`src/rtl/hex_result_sender.sv`:
```
// hex_result_sender: sends a result word to the UART TX byte interface as
// uppercase ASCII hex, most significant nibble first. Leading zero digits can
// be dropped, and CR LF can be appended. Each byte moves over valid/ready.
module hex_result_sender #(
  parameter int DATA_W        = 16,
  parameter bit SEND_CRLF     = 1'b1,
  parameter bit ZERO_SUPPRESS = 1'b0
) (
  input  logic              i_clk,
  input  logic              i_rst,
  input  logic              i_start,
  input  logic [DATA_W-1:0] i_data,
  output logic              o_busy,
  output logic              o_done,
  output logic [7:0]        o_tx_data,
  output logic              o_tx_valid,
  input  logic              i_tx_ready
);

  localparam int NIB   = DATA_W / 4;
  localparam int CNT_W = $clog2(NIB + 1);
  localparam logic [CNT_W-1:0] NIB_CNT = CNT_W'(NIB);
  localparam logic [CNT_W-1:0] CNT_ONE = CNT_W'(1);

  typedef enum logic [2:0] {
    S_IDLE   = 3'd0,
    S_DIGIT  = 3'd1,
    S_CR     = 3'd2,
    S_LF     = 3'd3,
    S_FINISH = 3'd4
  } state_t;

  state_t              r_state;
  state_t              w_next;
  logic [DATA_W-1:0]   r_shift;
  logic [CNT_W-1:0]    r_cnt;
  logic [CNT_W-1:0]    w_lz;
  logic                w_found;
  logic [DATA_W-1:0]   w_shift_init;
  logic [CNT_W-1:0]    w_cnt_init;
  logic [3:0]          w_nib;
  logic                w_accept;
  logic                w_xfer;
  logic                w_last_digit;

  // FINISH also accepts START so messages can run back to back.
  assign w_accept     = i_start && ((r_state == S_IDLE) || (r_state == S_FINISH));
  assign w_xfer       = o_tx_valid && i_tx_ready;
  assign w_last_digit = (r_cnt == CNT_ONE);
  assign w_nib        = r_shift[DATA_W-1 -: 4];

  // Count leading zero nibbles of the incoming word. The lowest nibble is
  // never counted, so an all-zero word still sends one '0' digit.
  always_comb begin
    w_lz    = '0;
    w_found = 1'b0;
    for (int i = NIB - 1; i >= 1; i--) begin
      if (!w_found) begin
        if (i_data[4*i +: 4] == 4'h0) w_lz = w_lz + CNT_ONE;
        else                          w_found = 1'b1;
      end
    end
  end

  // Pre-align the word so the first digit to send sits in the top nibble.
  always_comb begin
    if (ZERO_SUPPRESS) begin
      w_shift_init = i_data << (4 * w_lz);
      w_cnt_init   = NIB_CNT - w_lz;
    end else begin
      w_shift_init = i_data;
      w_cnt_init   = NIB_CNT;
    end
  end

  // State register.
  always_ff @(posedge i_clk or posedge i_rst) begin
    if (i_rst) r_state <= S_IDLE;
    else       r_state <= w_next;
  end

  // Next-state logic; every byte state advances only on a transfer.
  always_comb begin
    w_next = r_state;
    case (r_state)
      S_IDLE:   if (w_accept) w_next = S_DIGIT;
      S_DIGIT:  if (w_xfer && w_last_digit) w_next = SEND_CRLF ? S_CR : S_FINISH;
      S_CR:     if (w_xfer) w_next = S_LF;
      S_LF:     if (w_xfer) w_next = S_FINISH;
      S_FINISH: w_next = w_accept ? S_DIGIT : S_IDLE;
      default:  w_next = S_IDLE;
    endcase
  end

  // Word capture on accept, shift and count down on each digit transfer.
  always_ff @(posedge i_clk or posedge i_rst) begin
    if (i_rst) begin
      r_shift <= '0;
      r_cnt   <= '0;
    end else if (w_accept) begin
      r_shift <= w_shift_init;
      r_cnt   <= w_cnt_init;
    end else if ((r_state == S_DIGIT) && w_xfer) begin
      r_shift <= r_shift << 4;
      r_cnt   <= r_cnt - CNT_ONE;
    end
  end

  // Outputs decode from the state only, so they hold while the UART stalls
  // and fall to their reset values as soon as reset forces IDLE.
  always_comb begin
    o_busy     = 1'b0;
    o_done     = 1'b0;
    o_tx_valid = 1'b0;
    o_tx_data  = 8'h00;
    case (r_state)
      S_DIGIT: begin
        o_busy     = 1'b1;
        o_tx_valid = 1'b1;
        o_tx_data  = (w_nib < 4'd10) ? (8'h30 + {4'h0, w_nib})
                                     : (8'h37 + {4'h0, w_nib});
      end
      S_CR: begin
        o_busy     = 1'b1;
        o_tx_valid = 1'b1;
        o_tx_data  = 8'h0D;
      end
      S_LF: begin
        o_busy     = 1'b1;
        o_tx_valid = 1'b1;
        o_tx_data  = 8'h0A;
      end
      S_FINISH: o_done = 1'b1;
      default: ;
    endcase
  end

endmodule

```
`config.mk`:
```
export PLATFORM = ihp-sg13g2
export DESIGN_NAME = hex_result_sender
export DESIGN_NICKNAME = d
export VERILOG_FILES = /design/src/rtl/hex_result_sender.sv
export SDC_FILE = /design/constraint.sdc
export NUM_CORES = 1
export LEC_CHECK = 0
export BUFFER_PORTS_ARGS = -buffer_cell sg13g2_buf_4
export CORE_MARGIN = 20
export CORE_UTILIZATION = 50
export DETAILED_ROUTE_END_ITERATION = 10
export PLACE_DENSITY = 0.86
export SLEW_MARGIN = 0
export SYNTH_ARGS = -nofsm -noshare
export SYNTH_HDL_FRONTEND = slang
export SYNTH_SLANG_ARGS = --single-unit
```
`constraint.sdc`:
```
create_clock -name i_clk -period 2.9 [get_ports i_clk]
set_input_delay 0.435 -clock i_clk [delete_from_list [all_inputs] [get_ports i_clk]]
set_output_delay 0.435 -clock i_clk [all_outputs]
set_load 0.02 [all_outputs]
```
`ihp-sg13g2_excerpts/config.mk`:
```
# Some lines of ihp-sg13g2/config.mk
# The design's config.mk overrides what is set with ?=.
export DONT_USE_CELLS += \
sg13g2_lgcp_1 \
sg13g2_sighold \
sg13g2_slgcp_1 \
sg13g2_dfrbp_2
export IO_PLACER_V ?= Metal2
export IO_PLACER_H ?= Metal3
export MIN_ROUTING_LAYER    ?= Metal2
export MAX_ROUTING_LAYER    ?= Metal5
```
`ihp-sg13g2_excerpts/tech.lef`:
```
# Some lines of ihp-sg13g2/lef/sg13g2_tech.lef
LAYER Metal1
  TYPE ROUTING ;
  DIRECTION HORIZONTAL ;
  PITCH 0.42 ;
  WIDTH 0.16 ;
END Metal1
LAYER Metal2
  TYPE ROUTING ;
  DIRECTION VERTICAL ;
  PITCH 0.48 ;
  WIDTH 0.20 ;
END Metal2
LAYER Metal3
  TYPE ROUTING ;
  DIRECTION HORIZONTAL ;
  PITCH 0.42 ;
  WIDTH 0.20 ;
END Metal3
LAYER Metal4
  TYPE ROUTING ;
  DIRECTION VERTICAL ;
  PITCH 0.48 ;
  WIDTH 0.20 ;
END Metal4
LAYER Metal5
  TYPE ROUTING ;
  DIRECTION HORIZONTAL ;
  PITCH 0.42 ;
  WIDTH 0.20 ;
END Metal5
# Some lines of ihp-sg13g2/lef/sg13g2_stdcell.lef
SITE CoreSite
  CLASS CORE ;
  SIZE 0.48 BY 3.78 ;
END CoreSite
```
`ihp-sg13g2_excerpts/setRC.tcl`:
```
# Some lines of ihp-sg13g2/setRC.tcl
# kohm/um and pF/um, for estimates until the routed wires are extracted.
set_layer_rc -layer Metal2 -resistance 2.53519E-03 -capacitance 1.69121E-04
set_layer_rc -layer Metal3 -resistance 1.54329E-03 -capacitance 1.82832E-04
set_layer_rc -layer Metal4 -resistance 6.31424E-04 -capacitance 1.66454E-04
set_layer_rc -layer Metal5 -resistance 6.84051E-04 -capacitance 8.57431E-05
set_wire_rc -signal -resistance 2.07259E-03 -capacitance 1.73072E-04
set_wire_rc -clock -resistance 2.48603E-03 -capacitance 1.44812E-04
```
`ihp-sg13g2_excerpts/cells.lib`:
```
/* Parts of the Liberty data used for synthesis and timing (excerpt, values as in the source).
   Cells: for some kinds of gate, the type with the most instances after synthesis of run 1. It also
   covers part of the worst setup path after layout of run 1. Some of that path's arcs have their
   delay table, with only the index points near the path's slews and loads. Other cells, attributes
   and tables are omitted. */
/* ihp-sg13g2/lib/sg13g2_stdcell_typ_1p20V_25C.lib */
library (sg13g2_stdcell_typ_1p20V_25C) {
  delay_model : table_lookup;
  capacitive_load_unit (1,pf);
  leakage_power_unit : "1pW";
  time_unit : "1ns";
  voltage_unit : "1V";
  nom_temperature : 25;
  nom_voltage : 1.2;
  operating_conditions (sg13g2_stdcell_typ_1p20V_25C) {
    process : 1;
    temperature : 25;
    voltage : 1.2;
  }
  lu_table_template (TIMING_DELAY_7x7ds1) {
    variable_1 : input_net_transition;
    variable_2 : total_output_net_capacitance;
  }
  cell (sg13g2_a21oi_1) {
    area : 9.072;
    pin (Y) {
      direction : "output";
      function : "!((A1*A2)+B1)";
      timing () {
        related_pin : "A2";
        timing_sense : negative_unate;
        timing_type : combinational;
        cell_rise (TIMING_DELAY_7x7ds1) {
          index_1 ("0.0186, 0.0966");
          index_2 ("0.001, 0.0234");
          values ( \
            "0.0549455, 0.186451", \
            "0.0831245, 0.219637" \
          );
        }
      }
    }
    pin (A1) {
      direction : "input";
      capacitance : 0.00301392;
    }
    pin (A2) {
      direction : "input";
      capacitance : 0.00304949;
    }
    pin (B1) {
      direction : "input";
      capacitance : 0.00287829;
    }
  }
  cell (sg13g2_buf_1) {
    area : 7.2576;
    pin (X) {
      direction : "output";
      function : "A";
      timing () {
        related_pin : "A";
        timing_sense : positive_unate;
        timing_type : combinational;
        cell_rise (TIMING_DELAY_7x7ds1) {
          index_1 ("0.0186, 0.0966, 0.174");
          index_2 ("0.0234, 0.039");
          values ( \
            "0.115315, 0.158891", \
            "0.149228, 0.192875", \
            "0.170779, 0.214343" \
          );
        }
      }
    }
    pin (A) {
      direction : "input";
      capacitance : 0.00226339;
    }
  }
  cell (sg13g2_dfrbpq_1) {
    area : 48.9888;
    cell_leakage_power : 510.516;
    pin (Q) {
      direction : "output";
      function : "IQ";
      timing () {
        related_pin : "CLK";
        timing_sense : non_unate;
        timing_type : rising_edge;
        cell_rise (TIMING_DELAY_7x7ds1) {
          index_1 ("0.0186, 0.0966, 0.174");
          index_2 ("0.001, 0.0234, 0.039");
          values ( \
            "0.156312, 0.221556, 0.264872", \
            "0.193883, 0.259702, 0.303134", \
            "0.219552, 0.28525, 0.328671" \
          );
        }
      }
    }
    pin (CLK) {
      direction : "input";
      capacitance : 0.00276968;
    }
    pin (D) {
      direction : "input";
      capacitance : 0.00141962;
    }
    pin (RESET_B) {
      direction : "input";
      capacitance : 0.00508666;
    }
    ff (IQ,IQN) {
      clear : "RESET_B'";
      clocked_on : "CLK";
      next_state : "D";
    }
  }
  cell (sg13g2_inv_1) {
    area : 5.4432;
    cell_leakage_power : 63.0032;
    pin (Y) {
      direction : "output";
      function : "!(A)";
      timing () {
        related_pin : "A";
        timing_sense : negative_unate;
        timing_type : combinational;
        cell_rise (TIMING_DELAY_7x7ds1) {
          index_1 ("0.0966, 0.174, 0.3294");
          index_2 ("0.001, 0.0234, 0.039");
          values ( \
            "0.0398334, 0.127379, 0.172342", \
            "0.0494593, 0.16103, 0.211237", \
            "0.06145, 0.213087, 0.276414" \
          );
        }
      }
    }
    pin (A) {
      direction : "input";
      capacitance : 0.00286745;
    }
  }
  cell (sg13g2_mux2_1) {
    area : 18.144;
    cell_leakage_power : 246.339;
    pin (X) {
      direction : "output";
      function : "(!S*A0)+(S*A1)";
    }
    pin (A0) {
      direction : "input";
      capacitance : 0.00278055;
    }
    pin (A1) {
      direction : "input";
      capacitance : 0.00288461;
    }
    pin (S) {
      direction : "input";
      capacitance : 0.00505031;
    }
  }
  cell (sg13g2_nand3_1) {
    area : 9.072;
    pin (Y) {
      direction : "output";
      function : "!(A*B*C)";
      timing () {
        related_pin : "B";
        timing_sense : negative_unate;
        timing_type : combinational;
        cell_fall (TIMING_DELAY_7x7ds1) {
          index_1 ("0.0186, 0.0966, 0.174");
          index_2 ("0.001, 0.0234, 0.039");
          values ( \
            "0.0533148, 0.188643, 0.281644", \
            "0.0793009, 0.223065, 0.316535", \
            "0.0964369, 0.254611, 0.349713" \
          );
        }
      }
    }
    pin (A) {
      direction : "input";
      capacitance : 0.00287977;
    }
    pin (B) {
      direction : "input";
      capacitance : 0.00300949;
    }
    pin (C) {
      direction : "input";
      capacitance : 0.00297917;
    }
  }
  cell (sg13g2_nor2_1) {
    area : 7.2576;
    cell_leakage_power : 82.9235;
    pin (Y) {
      direction : "output";
      function : "!(A+B)";
    }
    pin (A) {
      direction : "input";
      capacitance : 0.00304068;
    }
    pin (B) {
      direction : "input";
      capacitance : 0.00291906;
    }
  }
  cell (sg13g2_o21ai_1) {
    area : 9.072;
    cell_leakage_power : 126.64;
    pin (Y) {
      direction : "output";
      function : "!((A1+A2)*B1)";
    }
    pin (A1) {
      direction : "input";
      capacitance : 0.00337155;
    }
    pin (A2) {
      direction : "input";
      capacitance : 0.0033406;
    }
    pin (B1) {
      direction : "input";
      capacitance : 0.00320963;
    }
  }
}
```
# Word level (Yosys, flattened, before mapping)
# Index checks and enable logic that the tools add are counted.
[word_totals]
out_inout_bits = 11
in_bits = 20
ram_bits = 0
latchBits = 0
memories = 0
register_bits = 22
romBits = 0
[classes]
bitwise_logic = 0
magnitude_cmp = 1
muxes = 14
add_sub_neg = 3
eq_ne = 9
multipliers = 0
reduce_logical = 9
div_mod_pow = 0
shifts = 0
[ops]
columns = ["operator", "count"]
rows = [
  ["2-to-1 mux 16 bit", 2],
  ["one-hot mux 7 bit (3 select lines)", 1],
  ["2-to-1 mux 3 bit", 6],
  ["one-hot mux 3 bit (5 select lines)", 1],
  ["adder 6 x 4 -> 7 bit (first input constant)", 2],
  ["!= test 2 bit (second input constant)", 4],
  ["2-to-1 mux 7 bit", 1],
  ["equality test 3 x 1 -> 1 bit (second input constant)", 2],
  ["equality test 3 x 2 -> 1 bit (second input constant)", 2],
  ["logical AND 1 bit", 4],
  ["less-than comparator 4 bit (second input constant)", 1],
  ["AND reduction 4 bit", 1],
  ["equality test 3 bit (second input constant)", 1],
  ["zero test 3 bit", 1],
  ["2-to-1 mux 1 bit", 3],
  ["OR reduction 3 bit", 1],
  ["subtractor 3 x 1 -> 3 bit (second input constant)", 1],
  ["nonzero test 2 bit", 1],
  ["logical OR 1 bit", 1],
]

# Depth between registers and ports, before layout
# Gate-level depths: netlist of run 1.
[depth]
word_depth = 7
depth_mapped = 7

# Least setup slack after synthesis of run 1
# Ideal clock, no wire load.
[synth_timing]
path_kind = "register to output"
startpoint = "register r_state[1]"
endpoint = "output o_tx_data[5]"
stages_incl_launch_ff = 6
slack_ns = 1.716
t_arrival_ns = 0.749
path_buffers = 2
required_ns = 2.465
cell_sequence = "dfrbpq_1 buf_8 nand2b_1 nor2_1 and2_1 buf_1"
[synth_between]
elab_chain_len = 2
elab_cells_between_ends = 4
cone_classes = "eq/ne (3); mux (1)"
[synth_lines]
columns = ["element", "line_no", "text"]
rows = [
  ["from (decl)", "33", "state_t r_state;"],
  ["from (signal assigned)", "79", "else r_state <= w_next;"],
  ["equality test 3 x 2 -> 1 bit / equality test 3 x 1 -> 1 bit (equally long branches)", "116", "case (r_state)"],
  ["one-hot mux 7 bit (3 select lines) *", "116", ""],
  ["to (decl)", "15", "output logic [7:0] o_tx_data,"],
]
# Every way passes the cells marked *; elsewhere a longest branch is shown, timed or not.

# Worst setup path in the final report of run 1
[layout_timing]
startpoint = "register r_state[0]"
endpoint = "output o_tx_data[2]"
# The elaborated chain is that of the path after synthesis.

# The excerpt's cells in the synthesized netlist of run 1
[synth_cell_usage]
columns = ["cell_type", "count", "area_um2"]
rows = [
  ["mux2_1", 25, 453.6],
  ["dfrbpq_1", 22, 1077.8],
  ["o21ai_1", 13, 117.9],
  ["inv_1", 9, 49.0],
  ["nor2_1", 8, 58.1],
  ["a21oi_1", 5, 45.4],
  ["buf_1", 5, 36.3],
  ["nand3_1", 1, 9.1],
  ["types not in the excerpt (20)", 41, 509.8],
  ["total", 129, 2356.9],
]

# Slew, load and delay along the final worst setup path of run 1
# Extracted parasitics: loads include the wires, and delays are computed at the effective capacitance, not at the whole load.
[layout_launch]
path_kind = "register to output"
launch_clock_arrival_ns = 0.1982
[layout_path_arcs]
columns = ["cell_type", "arc", "edges", "wire_delay_in_ns", "in_slew_ns", "fanout", "load_cap_pF", "cell_delay_ns", "t_out_ns"]
rows = [
  ["dfrbpq_1", "CLK -> Q", "rise -> rise", 0.0000, 0.0660, 4, 0.0205, 0.2360, 0.4341],
  ["buf_1", "A -> X", "rise -> rise", 0.0003, 0.0905, 6, 0.0300, 0.1650, 0.5994],
  ["nand2b_1", "B -> Y", "rise -> fall", 0.0003, 0.1284, 5, 0.0216, 0.1714, 0.7712],
  ["inv_1", "A -> Y", "fall -> rise", 0.0001, 0.1457, 2, 0.0080, 0.0778, 0.8490],
  ["nand3_1", "B -> Y", "rise -> fall", 0.0001, 0.0610, 1, 0.0048, 0.0910, 0.9401],
  ["a21oi_1", "A2 -> Y", "fall -> rise", 0.0000, 0.0745, 1, 0.0049, 0.0989, 1.0390],
  ["buf_4", "A -> X", "rise -> rise", 0.0000, 0.0746, 1, 0.0223, 0.1183, 1.1574],
]
[layout_capture]
t_arrival_ns = 1.1577
required_ns = 2.4650
slack_ns = 1.3073

==> results.md, run 1 <==
* Crit path DAT at 1.16 ns
* Clock period minus worst slack at 1.593 ns
* Max_slew headroom at 91.21%
* Post-Syn Area at 0.002357 mm2
* Multi-input logic area at 0.001047 mm2
* H-tree lvl count at 2
* Compound-Gate Fraction of Synth Area at 8.083%
* CP Data Required Time at 2.47 ns
* Post-synthesis mux area share at 20.09%
* Metal3 routed WL at 1869 um
* Area share of and/or/nand/nor cells after synthesis at 14.40%
* Slew Viols, Final at 0
* Power, Total at 1.307 mW
* Vias per inst at 5.927
* Clk Latency, worst-skew pair at 0.20 ns
* Post-layout worst setup margin at 1.307 ns
* Storage cell area at 0.001078 mm2
* Fmax at 627.9 MHz
* Final worst-path cycle share at 54.92%
* Max-fanout violation count at 0
* TNS Setup at 0 ns
* Port buffer count at 29
* Power density over the cells at 478.7 mW/mm2
* Gates resized, CTS repair at 0
* Commonest non-fill, non-tap cell in the layout: buf_4
* Clk_skew at 0.004687 ns
* Final Setup Violations at 0
* Critical path fanouts, max at 6
* Xor/xnor cell area share of the yosys netlist at 1.848%
* DRC viols at 0
* RSZ-0062 raised after global routing: no
* DR WL/cell at 24.59 um
* Post-CTS Hold Buffers at 0
* DR iter-0 viols at 55
* Final #Nets at 185
* DRT Wirelength at 4057 um
* CTS tree: built
* Tap cells at 0
* Largest family of logic cells by synthesized area: multiplexers
* Sequential element share of the synthesized area at 45.73%
* Initial core utilization at 53.81%
* Status: completed
* Worst hold path class: reg2reg
* Yosys reg bits at 22
* DP Wirelength at 3331 um
* RD Place Congestion at 0.5381
* Syn_nets at 149
* Leakage power at 121.0 nW
* Max Cap Viol at 0
* Worst setup path start: r_state[0]
* Initial antenna violation count at 0
* Cell Count, Final, Fillers Out at 165
* CP startpoint kind: register
* Most frequent cells in the layout: 29 x buf_4, 25 x mux2_1, 22 x dfrbpq_1, 13 x o21ai_1, 11 x inv_1
* Share of cells above drive strength 1 at 23.64%
* Clock tree sinks at 22
* R2R Setup Slk at 1.55 ns
* I/O pins at 31
* Crit end category: primary output
* Avg Cell Area, Syn at 18.27 um2
* DRT Metal2 WL at 2116 um
* Core area at 0.004380 mm2
* Number of diodes at 0
* R2R depth at 5
* Routed wl Metal4 at 71 um
* Final ANT Viol Nets at 0
* Setup Buffers After CTS at 0
* VDD IR max at 2.866 mV
* Critical path class: reg2out
* Mapped Cells at 129
* Final core occ at 62.34%
* Largest net degree at the start of global routing at 9
* Worst r2r dst: r_shift[8]
* Yosys synthesis warning count at 1
* Die Ht at 108.7 um
* Final hold violation count at 0
* Inst Count DP at 158
* Distinct cell type count after synthesis at 28
* Pre-CTS setup slack at 1.427 ns
* Grt ovf at 0
* Fill cell count at 228
* Worst hold slack at 0.3038 ns
* Post-DP Area at 0.002674 mm2
* CTS root buf: buf_2
* Crit path to: o_tx_data[2]
* Fin area at 0.002731 mm2
* Gr usage total at 5.150%
* Layout area overhead at 15.86%
* Die X at 108.7 um
* Core Rows at 17
* Clock transition at path regs at 0.07 ns
* Inserted Clock Buffers at 5
* First-pass detailed-route iteration total at 4
* Vias in the first global route at 1070
* Vias at 978
* Longest Clk Path Bufs at 2
* Die ar. at 0.01181 mm2
* Global-route wire length before repair at 6674 um
* Worst Max-Slew Pin Slew at 0.2205 ns
* Reg-to-Reg Start: r_state[0]
-- critical path, stage by stage (launching register included) --
cell and delay, ns:
dfrbpq_1 0.24, buf_1 0.16, nand2b_1 0.17, inv_1 0.08, nand3_1 0.09, a21oi_1 0.10, buf_4 0.12
-- flip-flops by register name, indices dropped and copies added, names as in the netlist --
| name | count |
|---|---|
| r_cnt | 3 |
| r_shift | 16 |
| r_state | 3 |
-- synthesized netlist by cell type --
master / count / area share [%]
mux2_1: 25 / 19
dfrbpq_1: 22 / 46
o21ai_1: 13 / 5.0
inv_1: 9 / 2.1
nor2_1: 8 / 2.5
nand2_1: 6 / 1.8
a21oi_1: 5 / 1.9
buf_1: 5 / 1.5
buf_8: 4 / 4.0
nor2b_1: 4 / 1.5
nor3_1: 4 / 1.5
and2_1: 3 / 1.2
nand2b_1: 3 / 1.2
nor2_2: 2 / 0.92
or2_1: 2 / 0.77
xnor2_1: 2 / 1.2
a21o_1: 1 / 0.54
a221oi_1: 1 / 0.62
and3_1: 1 / 0.54
buf_16: 1 / 1.9
mux2_2: 1 / 0.85
nand2_2: 1 / 0.46
nand2b_2: 1 / 0.62
nand3_1: 1 / 0.38
nor4_1: 1 / 0.46
or3_1: 1 / 0.54
tielo: 1 / 0.31
xor2_1: 1 / 0.62
-- routing by layer --
layer / GRT usage (%) / vias to the layer above / share of wire [%]
Metal1: - / 518 / -
Metal2: 12.67 / 444 / 52
Metal3: 8.453 / 16 / 46
Metal4: 0 / 0 / 1.8
Metal5: 0 / - / 0
-- cell families (layout without fill, tap and decap cells) --
family | count (synthesis) | count (layout)
buffers and inverters | 19 | 55
muxes | 26 | 26
xor gates and xnor gates | 3 | 3
other | 1 | 1
DFF | 22 | 22
and+or+nand+nor | 38 | 38
AOI/OAI and AO/OA | 20 | 20
-- report_power, final --
group	internal (mW)	total [mW]	switching [mW]
logic	0.299	0.544	0.245
clock network	0.0365	0.0995	0.0629
registers	0.598	0.663	0.0650
-- worst min-delay path by stage --
stage / start / end / slack [ns] / cells past startpoint
2_1_floorplan: r_shift[0] / r_shift[0] / 0.27 / 2
3_5_place_dp: r_shift[3] / r_shift[3] / 0.29 / 2
4_1_cts: r_shift[3] / r_shift[3] / 0.31 / 2
5_1_grt: r_shift[2] / r_shift[2] / 0.34 / 2
6_report: r_shift[3] / r_shift[3] / 0.30 / 2
3_3_place_gp: r_shift[3] / r_shift[3] / 0.29 / 2
-- cell type report --
cell class                      count  share of cell area (%)
Sequential cell                    22                   39.47
Multi-Input combinational cell     87                   38.34
Timing Repair Buffer               39                   18.07
Inverter                            9                   1.794
Clock buffer                        5                   1.661
Clock inverter                      2                  0.3987
Tie cell                            1                  0.2658
Power figures use the tool's default switching activity.
==> inputs of run 2 (changes only) <==
--- a/config.mk
+++ b/config.mk
@@ -7,9 +7,9 @@
 export LEC_CHECK = 0
 export BUFFER_PORTS_ARGS = -buffer_cell sg13g2_buf_4
 export CORE_MARGIN = 20
-export CORE_UTILIZATION = 50
+export CORE_UTILIZATION = 49
 export DETAILED_ROUTE_END_ITERATION = 10
-export PLACE_DENSITY = 0.86
+export PLACE_DENSITY = 0.88
 export SLEW_MARGIN = 0
 export SYNTH_ARGS = -nofsm -noshare
 export SYNTH_HDL_FRONTEND = slang
==> constraint.sdc (replaced) <==
create_clock -name i_clk -period 1.3 [get_ports i_clk]
set_input_delay 0.195 -clock i_clk [delete_from_list [all_inputs] [get_ports i_clk]]
set_output_delay 0.195 -clock i_clk [all_outputs]
set_load 0.02 [all_outputs]
==> run 2 against run 1 <==
Via count is 2.5% higher; die area up 1.3%; non-clock buffer count increased by 1; sequential share of layout area decreased by 0.39 points; clock skew up 0.0022 ns; combinational power grew 130%; final cell count increased by 0.61%; sequential cell count is the same; critical path type unchanged; largest power group unchanged.
==> results.md, run 2 (synthesis results as in run 1) <==
* Status: completed
* Vias per inst at 6.036 (+1.8%)
* Layout area overhead at 17.40%
* Final worst-path cycle share at 91.98%
* Combinational power share at 42.6% (+1.0 points)
* Final ANT Viol Nets at 0 (unchanged)
* Initial core utilization at 53.06% (-0.75 points)
* Largest register FFs at 16 (unchanged)
* CP bufs+invs at 3 (unchanged)
* Biggest register: r_shift
* Largest net degree at the start of global routing at 9 (unchanged)
* CP Data Required Time at 1.11 ns (-1.36 ns)
* Initial antenna violation count at 0 (unchanged)
* Max-fanout violation count at 0 (unchanged)
* Most frequent cells in the layout: 29 x buf_4, 25 x mux2_1, 20 x dfrbpq_1, 13 x o21ai_1, 11 x inv_1
* Power density over the cells at 1078 mW/mm2 (+130%)
* DR WL/cell at 26.20 um (+6.6%)
* Fmax at 836.3 MHz
* Post-layout worst setup margin at 0.1043 ns (-1.203 ns)
* Critical path fanouts, max at 6 (unchanged)
* Clk pwr share at 7.4% (-0.2 points)
* Seq pwr share at 50.1% (-0.6 points)
* Port buffer count at 29 (unchanged)
* Vias at 1002 (+2.5%)
* Core area at 0.004442 mm2 (+1.4%)
* Clock tree sinks at 22 (unchanged)
* H-tree lvl count at 2 (unchanged)
* Max Cap Viol at 0 (unchanged)
* Top Registers: r_shift (16), r_cnt (3), r_state (3)
* Pint at 2.129 mW (+130%)
* Final Setup Violations at 0 (unchanged)
* Inserted Clock Buffers at 5 (unchanged)
* Die ar. at 0.01196 mm2 (+1.3%)
* Longest Clk Path Bufs at 2 (unchanged)
* Final hold violation count at 0 (unchanged)
* Die X at 109.4 um (+0.64%)
* Tap cells at 0 (unchanged)
* TNS Setup at 0 ns (unchanged)
* Worst r2r dst: r_shift[7]
* Number of diodes at 0 (unchanged)
* Gr usage total at 5.123% (-0.027 points)
* Grt ovf at 0 (unchanged)
* Commonest non-fill, non-tap cell in the layout: buf_4
* Worst hold path class: in2reg
* R2R Setup Slk at 0.16 ns (-1.39 ns)
* Net Switching at 0.8552 mW (+130%)
* First-pass detailed-route iteration total at 4 (unchanged)
* RD Place Congestion at 0.4981 (-7.4%)
* Critical path's largest stage delay at 0.22 ns (-0.02 ns)
* WHS Path Cells at 3 (+1)
* Pre-CTS setup slack at 0.1941 ns (-1.233 ns)
* Vias in the first global route at 1020 (-4.7%)
* Crit path DAT at 1.00 ns (-0.16 ns)
* Clk_skew at 0.006926 ns (+0.002239 ns)
* DRC viols at 0 (unchanged)
* Cell mode on critical path: nor2_1
* Slowest CP cell: dfrbpq_2
* Crit-path cells: buf_2, inv_1, nor2_1, a21oi_1, nor2_1, buf_4
* Global-route wire length before repair at 6696 um (+0.33%)
* CTS tree: built
* Clk Latency, worst-skew pair at 0.20 ns (about the same)
* CTS root buf: buf_2
* VDD IR max at 7.369 mV (+160%)
* Slew Viols, Final at 0 (unchanged)
* Leakage power at 124.4 nW (+2.9%)
* Hold Crit Endpoint: r_shift[1]
* Clock period minus worst slack at 1.196 ns
* DP Wirelength at 3545 um (+6.4%)
* R2R depth at 5 (unchanged)
* Final #Nets at 186 (+0.54%)
* Max_slew headroom at 91.22% (about the same)
* Worst Max-Slew Pin Slew at 0.2200 ns (-0.0004282 ns)
* Share of cells above drive strength 1 at 27.11% (+3.5 points)
* Switching part of the total power at 28.66% (+0.11 points)
* I/O pins at 31 (unchanged)
* Reg-to-Reg Start: r_state[2]
* Clock transition at path regs at 0.06 ns (about the same)
* Critical path class: reg2out
* DR iter-0 viols at 79 (+44%)
* RSZ-0062 raised after global routing: no
* DRT Wirelength at 4350 um (+7.2%)
* Post-CTS Hold Buffers at 0 (unchanged)
* Min-Delay Startpoint: i_data[1]
* Die Ht at 109.4 um (+0.64%)
* Top delay family on crit path: buffers and inverters
* CP startpoint kind: register
* Crit end category: primary output
* Core Rows at 17 (unchanged)
run 2: changes by cell type in the layout (fill, tap and decap cells not counted), sizes merged:
cell  previous run  this run
buf             44        45
run 2: how the worst max path moves through the flow:
stage                         endpoint  slack, ns        start  cells after the start
after floorplan           o_tx_data[5]       0.36   r_state[1]                      5
after global placement      r_shift[7]       0.24   i_tx_ready                      6
after CTS                 o_tx_data[2]      0.008   r_state[0]                      6
after detailed placement    r_shift[7]       0.19   r_state[2]                      5
after global routing      o_tx_data[1]       0.01  r_shift[15]                      5
final                     o_tx_data[3]       0.10   r_state[0]                      6
run 2: layer usage:
layer	vias up	track usage [%]	part of all wire (%)	routed length, um
Metal5	-	0	0	0
Metal4	0	0	4.4	191
Metal3	43	6.853	38	1635
Metal2	439	14.69	58	2523
Metal1	520	-	-	-
run 2: tightest hold or removal path, stage by stage:
cell and delay, ns:
buf_4 0.06, inv_1 0.03, o21ai_1 0.05
run 2: power by group through the flow:
stage	Sequential (mW)	Clock (mW)	Combinational [mW]
6_report	1.49	0.220	1.27
4_1_cts	1.49	0.228	1.25
2_1_floorplan	1.44	0	1.02
5_1_grt	1.52	0.252	1.37
3_3_place_gp	1.49	0	1.19
3_5_place_dp	1.51	0	1.24
run 2: layout make-up:
type	count	area [um2]
multi-input cells	87	1052
inverters	9	48.99
fillers	226	1675
clock buffers	5	45.36
flip-flops and latches	22	1081
clock inverters	2	10.89
tie cells	1	7.258
repair buffers	40	520.7
run 2: repair_timing:
item	in CTS	in global routing
endpoints found under the setup margin	3	7
setup buffers	1	1
gates resized for setup	0	4
hold endpoints to repair	0	0
pin swaps	0	1
run 2: metrics by stage:
| step | util (%) | hold slack, ns | std cells | power (mW) | cell area [um2] |
|---|---|---|---|---|---|
| after floorplan | - | 0.2695 | 129 | 2.459 | 2357 |
| after global placement | 60.46 | 0.2828 | 157 | 2.685 | 2685 |
| after detailed placement | 60.46 | 0.2947 | 157 | 2.750 | 2685 |
| after CTS | 61.89 | 0.1678 | 165 | 2.972 | 2749 |
| after global routing | 62.30 | 0.1642 | 166 | 3.145 | 2767 |
| final | 62.30 | 0.1748 | 166 | 2.984 | 2767 |
==> inputs of run 3 (changes only) <==
--- a/config.mk
+++ b/config.mk
@@ -6,10 +6,13 @@
 export NUM_CORES = 1
 export LEC_CHECK = 0
 export BUFFER_PORTS_ARGS = -buffer_cell sg13g2_buf_4
+export CELL_PAD_IN_SITES_DETAIL_PLACEMENT = 0
+export CELL_PAD_IN_SITES_GLOBAL_PLACEMENT = 1
+export CORE_ASPECT_RATIO = 0.75
 export CORE_MARGIN = 20
-export CORE_UTILIZATION = 49
+export CORE_UTILIZATION = 39
 export DETAILED_ROUTE_END_ITERATION = 10
-export PLACE_DENSITY = 0.88
+export PLACE_DENSITY = 0.87
 export SLEW_MARGIN = 0
 export SYNTH_ARGS = -nofsm -noshare
 export SYNTH_HDL_FRONTEND = slang
==> run 3 against run 2 <==
Total power grew 0.54%; clock-buffer cell count is the same; wire length shrank 4.1%; maximum frequency decreased by 0.53%; clock skew is 0.0032 ns lower; final area grew 0.13%; hold slack got worse by 0.0021 ns; utilization decreased by 14 points; die area rose by 16%; sequential share of layout area decreased by 0.12 points; largest power group unchanged.
==> results.md, run 3 (synthesis results as in run 1) <==
* Final hold violation count at 0 (unchanged)
* Top Registers: r_shift (16), r_cnt (3), r_state (3)
* CP Data Required Time at 1.11 ns (about the same)
* Layout area overhead at 17.55%
* Port buffer count at 29 (unchanged)
* First-pass detailed-route iteration total at 4 (unchanged)
* Worst hold path class: in2reg
* Clk_skew at 0.003686 ns (-0.003241 ns)
* Clock transition at path regs at 0.04 ns (-0.02 ns)
* Post-DP Area at 0.002680 mm2 (-0.20%)
* DR WL/cell at 25.29 um (-3.5%)
* Crit path DAT at 1.01 ns (about the same)
* Die Ht at 107.3 um (-1.9%)
* Min-Delay Startpoint: i_data[2]
* Gr usage total at 4.535% (-0.59 points)
* Vias per inst at 5.818 (-3.6%)
* Global-route wire length before repair at 6854 um (+2.4%)
* Worst Max-Slew Pin Slew at 0.2100 ns (-0.01005 ns)
* Status: completed
* Largest net degree at the start of global routing at 9 (unchanged)
* DR iter-0 viols at 20 (-75%)
* Vias at 960 (-4.2%)
* CTS root buf: buf_4
* Biggest register: r_shift
* Core area at 0.005737 mm2 (+29%)
* Critical path fanouts, max at 5 (-1)
* Worst r2r dst: r_shift[9]
* Final worst-path cycle share at 92.46% (+0.49 points)
* RD Place Congestion at 0.5382 (+8.1%)
* Clock period minus worst slack at 1.202 ns (+0.006336 ns)
* Max Cap Viol at 0 (unchanged)
* Share of cells above drive strength 1 at 26.67% (-0.44 points)
* I/O pins at 31 (unchanged)
* Clk Latency, worst-skew pair at 0.19 ns (about the same)
* Critical path class: reg2out
* Largest register FFs at 16 (unchanged)
* R2R depth at 5 (unchanged)
* Setup Buffers After CTS at 0 (-1)
* WHS Path Cells at 3 (unchanged)
* Hold Crit Endpoint: r_shift[2]
* Commonest non-fill, non-tap cell in the layout: buf_4
* Grt ovf at 0 (unchanged)
* Power density over the cells at 1083 mW/mm2 (+0.41%)
* CP startpoint kind: register
* DRC viols at 0 (unchanged)
* H-tree lvl count at 2 (unchanged)
* Most frequent cells in the layout: 34 x buf_4, 25 x mux2_1, 21 x dfrbpq_1, 13 x o21ai_1, 11 x inv_1
* VDD IR max at 7.675 mV (+4.1%)
* Max_slew headroom at 91.63% (+0.40 points)
* Crit end category: primary output
* Initial core utilization at 41.08% (-12 points)
* Post-layout worst setup margin at 0.09797 ns (-0.006336 ns)
* RSZ-0062 raised after global routing: no
* Cell Count, Final, Fillers Out at 165 (-0.60%)
* Fmax at 831.9 MHz (-0.53%)
* Final #Nets at 185 (-0.54%)
* Slew Viols, Final at 0 (unchanged)
* Die ar. at 0.01393 mm2 (+16%)
* Number of diodes at 0 (unchanged)
* Clock tree sinks at 22 (unchanged)
* Inst Count DP at 158 (+0.64%)
* Initial antenna violation count at 0 (unchanged)
* Longest Clk Path Bufs at 2 (unchanged)
* Max-fanout violation count at 0 (unchanged)
* Fin area at 0.002771 mm2 (+0.13%)
* Die X at 129.8 um (+19%)
* Tap cells at 0 (unchanged)
* Reg-to-Reg Start: r_state[2]
* Vias in the first global route at 1086 (+6.5%)
* Leakage power at 202.8 nW (+63%)
* Final ANT Viol Nets at 0 (unchanged)
* CTS tree: built
* TNS Setup at 0 ns (unchanged)
* DRT Wirelength at 4173 um (-4.1%)
* Pre-CTS setup slack at 0.1303 ns (-0.06381 ns)
* Final Setup Violations at 0 (unchanged)
* Inserted Clock Buffers at 5 (unchanged)
* R2R Setup Slk at 0.12 ns (-0.04 ns)
* Core Rows at 17 (unchanged)
* DP Wirelength at 3456 um (-2.5%)
run 3: cell type report:
class / instances / area, um2
Sequential cell: 22 / 1080
Multi-Input combinational cell: 87 / 1052
Clock inverter: 2 / 10.89
Tie cell: 1 / 7.258
Fill cell: 344 / 2967
Inverter: 9 / 48.99
Clock buffer: 5 / 72.58
Timing Repair Buffer: 39 / 499.0
run 3: power by group:
group          switching, mW  internal [mW]
Sequential             0.155           1.34
Clock                  0.144          0.146
Combinational          0.532          0.680
run 3: worst max path at each step:
| stage | from | endpoint | slack, ns | cells past startpoint |
|---|---|---|---|---|
| global route | r_state[2] | r_shift[9] | 0.008 | 5 |
| CTS | r_state[0] | o_tx_data[2] | 0.06 | 5 |
| finish | r_shift[14] | o_tx_data[0] | 0.1 | 5 |
| detailed placement | r_state[2] | r_shift[10] | 0.13 | 5 |
| floorplan | r_state[1] | o_tx_data[5] | 0.36 | 5 |
| global placement | r_state[2] | r_shift[9] | 0.18 | 5 |
run 3: critical path, stage by stage, from the launching register on:
cell	delay [ns]
dfrbpq_1	0.22
o21ai_1	0.18
xnor2_1	0.13
nand2_1	0.07
a21oi_1	0.09
buf_4	0.13
run 3: metal layers:
metal | up-vias | part of all wire, % | wire length, um | global-route usage [%]
Metal5 | - | 0 | 0 | 0
Metal4 | 0 | 0.65 | 27 | 0
Metal3 | 6 | 49 | 2028 | 7.452
Metal2 | 432 | 51 | 2117 | 11.33
Metal1 | 522 | - | - | -
run 3: stage by stage:
stage	util, %	hold slack, ns	power (mW)
floorplan	-	0.2695	2.459
global placement	46.71	0.2955	2.697
detailed placement	46.71	0.2993	2.728
CTS	48.17	0.1713	3.017
global route	48.29	0.1681	3.190
finish	48.29	0.1726	3.000
run 3: timing repair:
action / in CTS / in global routing
gates resized for setup: 0 / 2
hold buffers: 0 / 0
endpoints found under the setup margin: 0 / 4
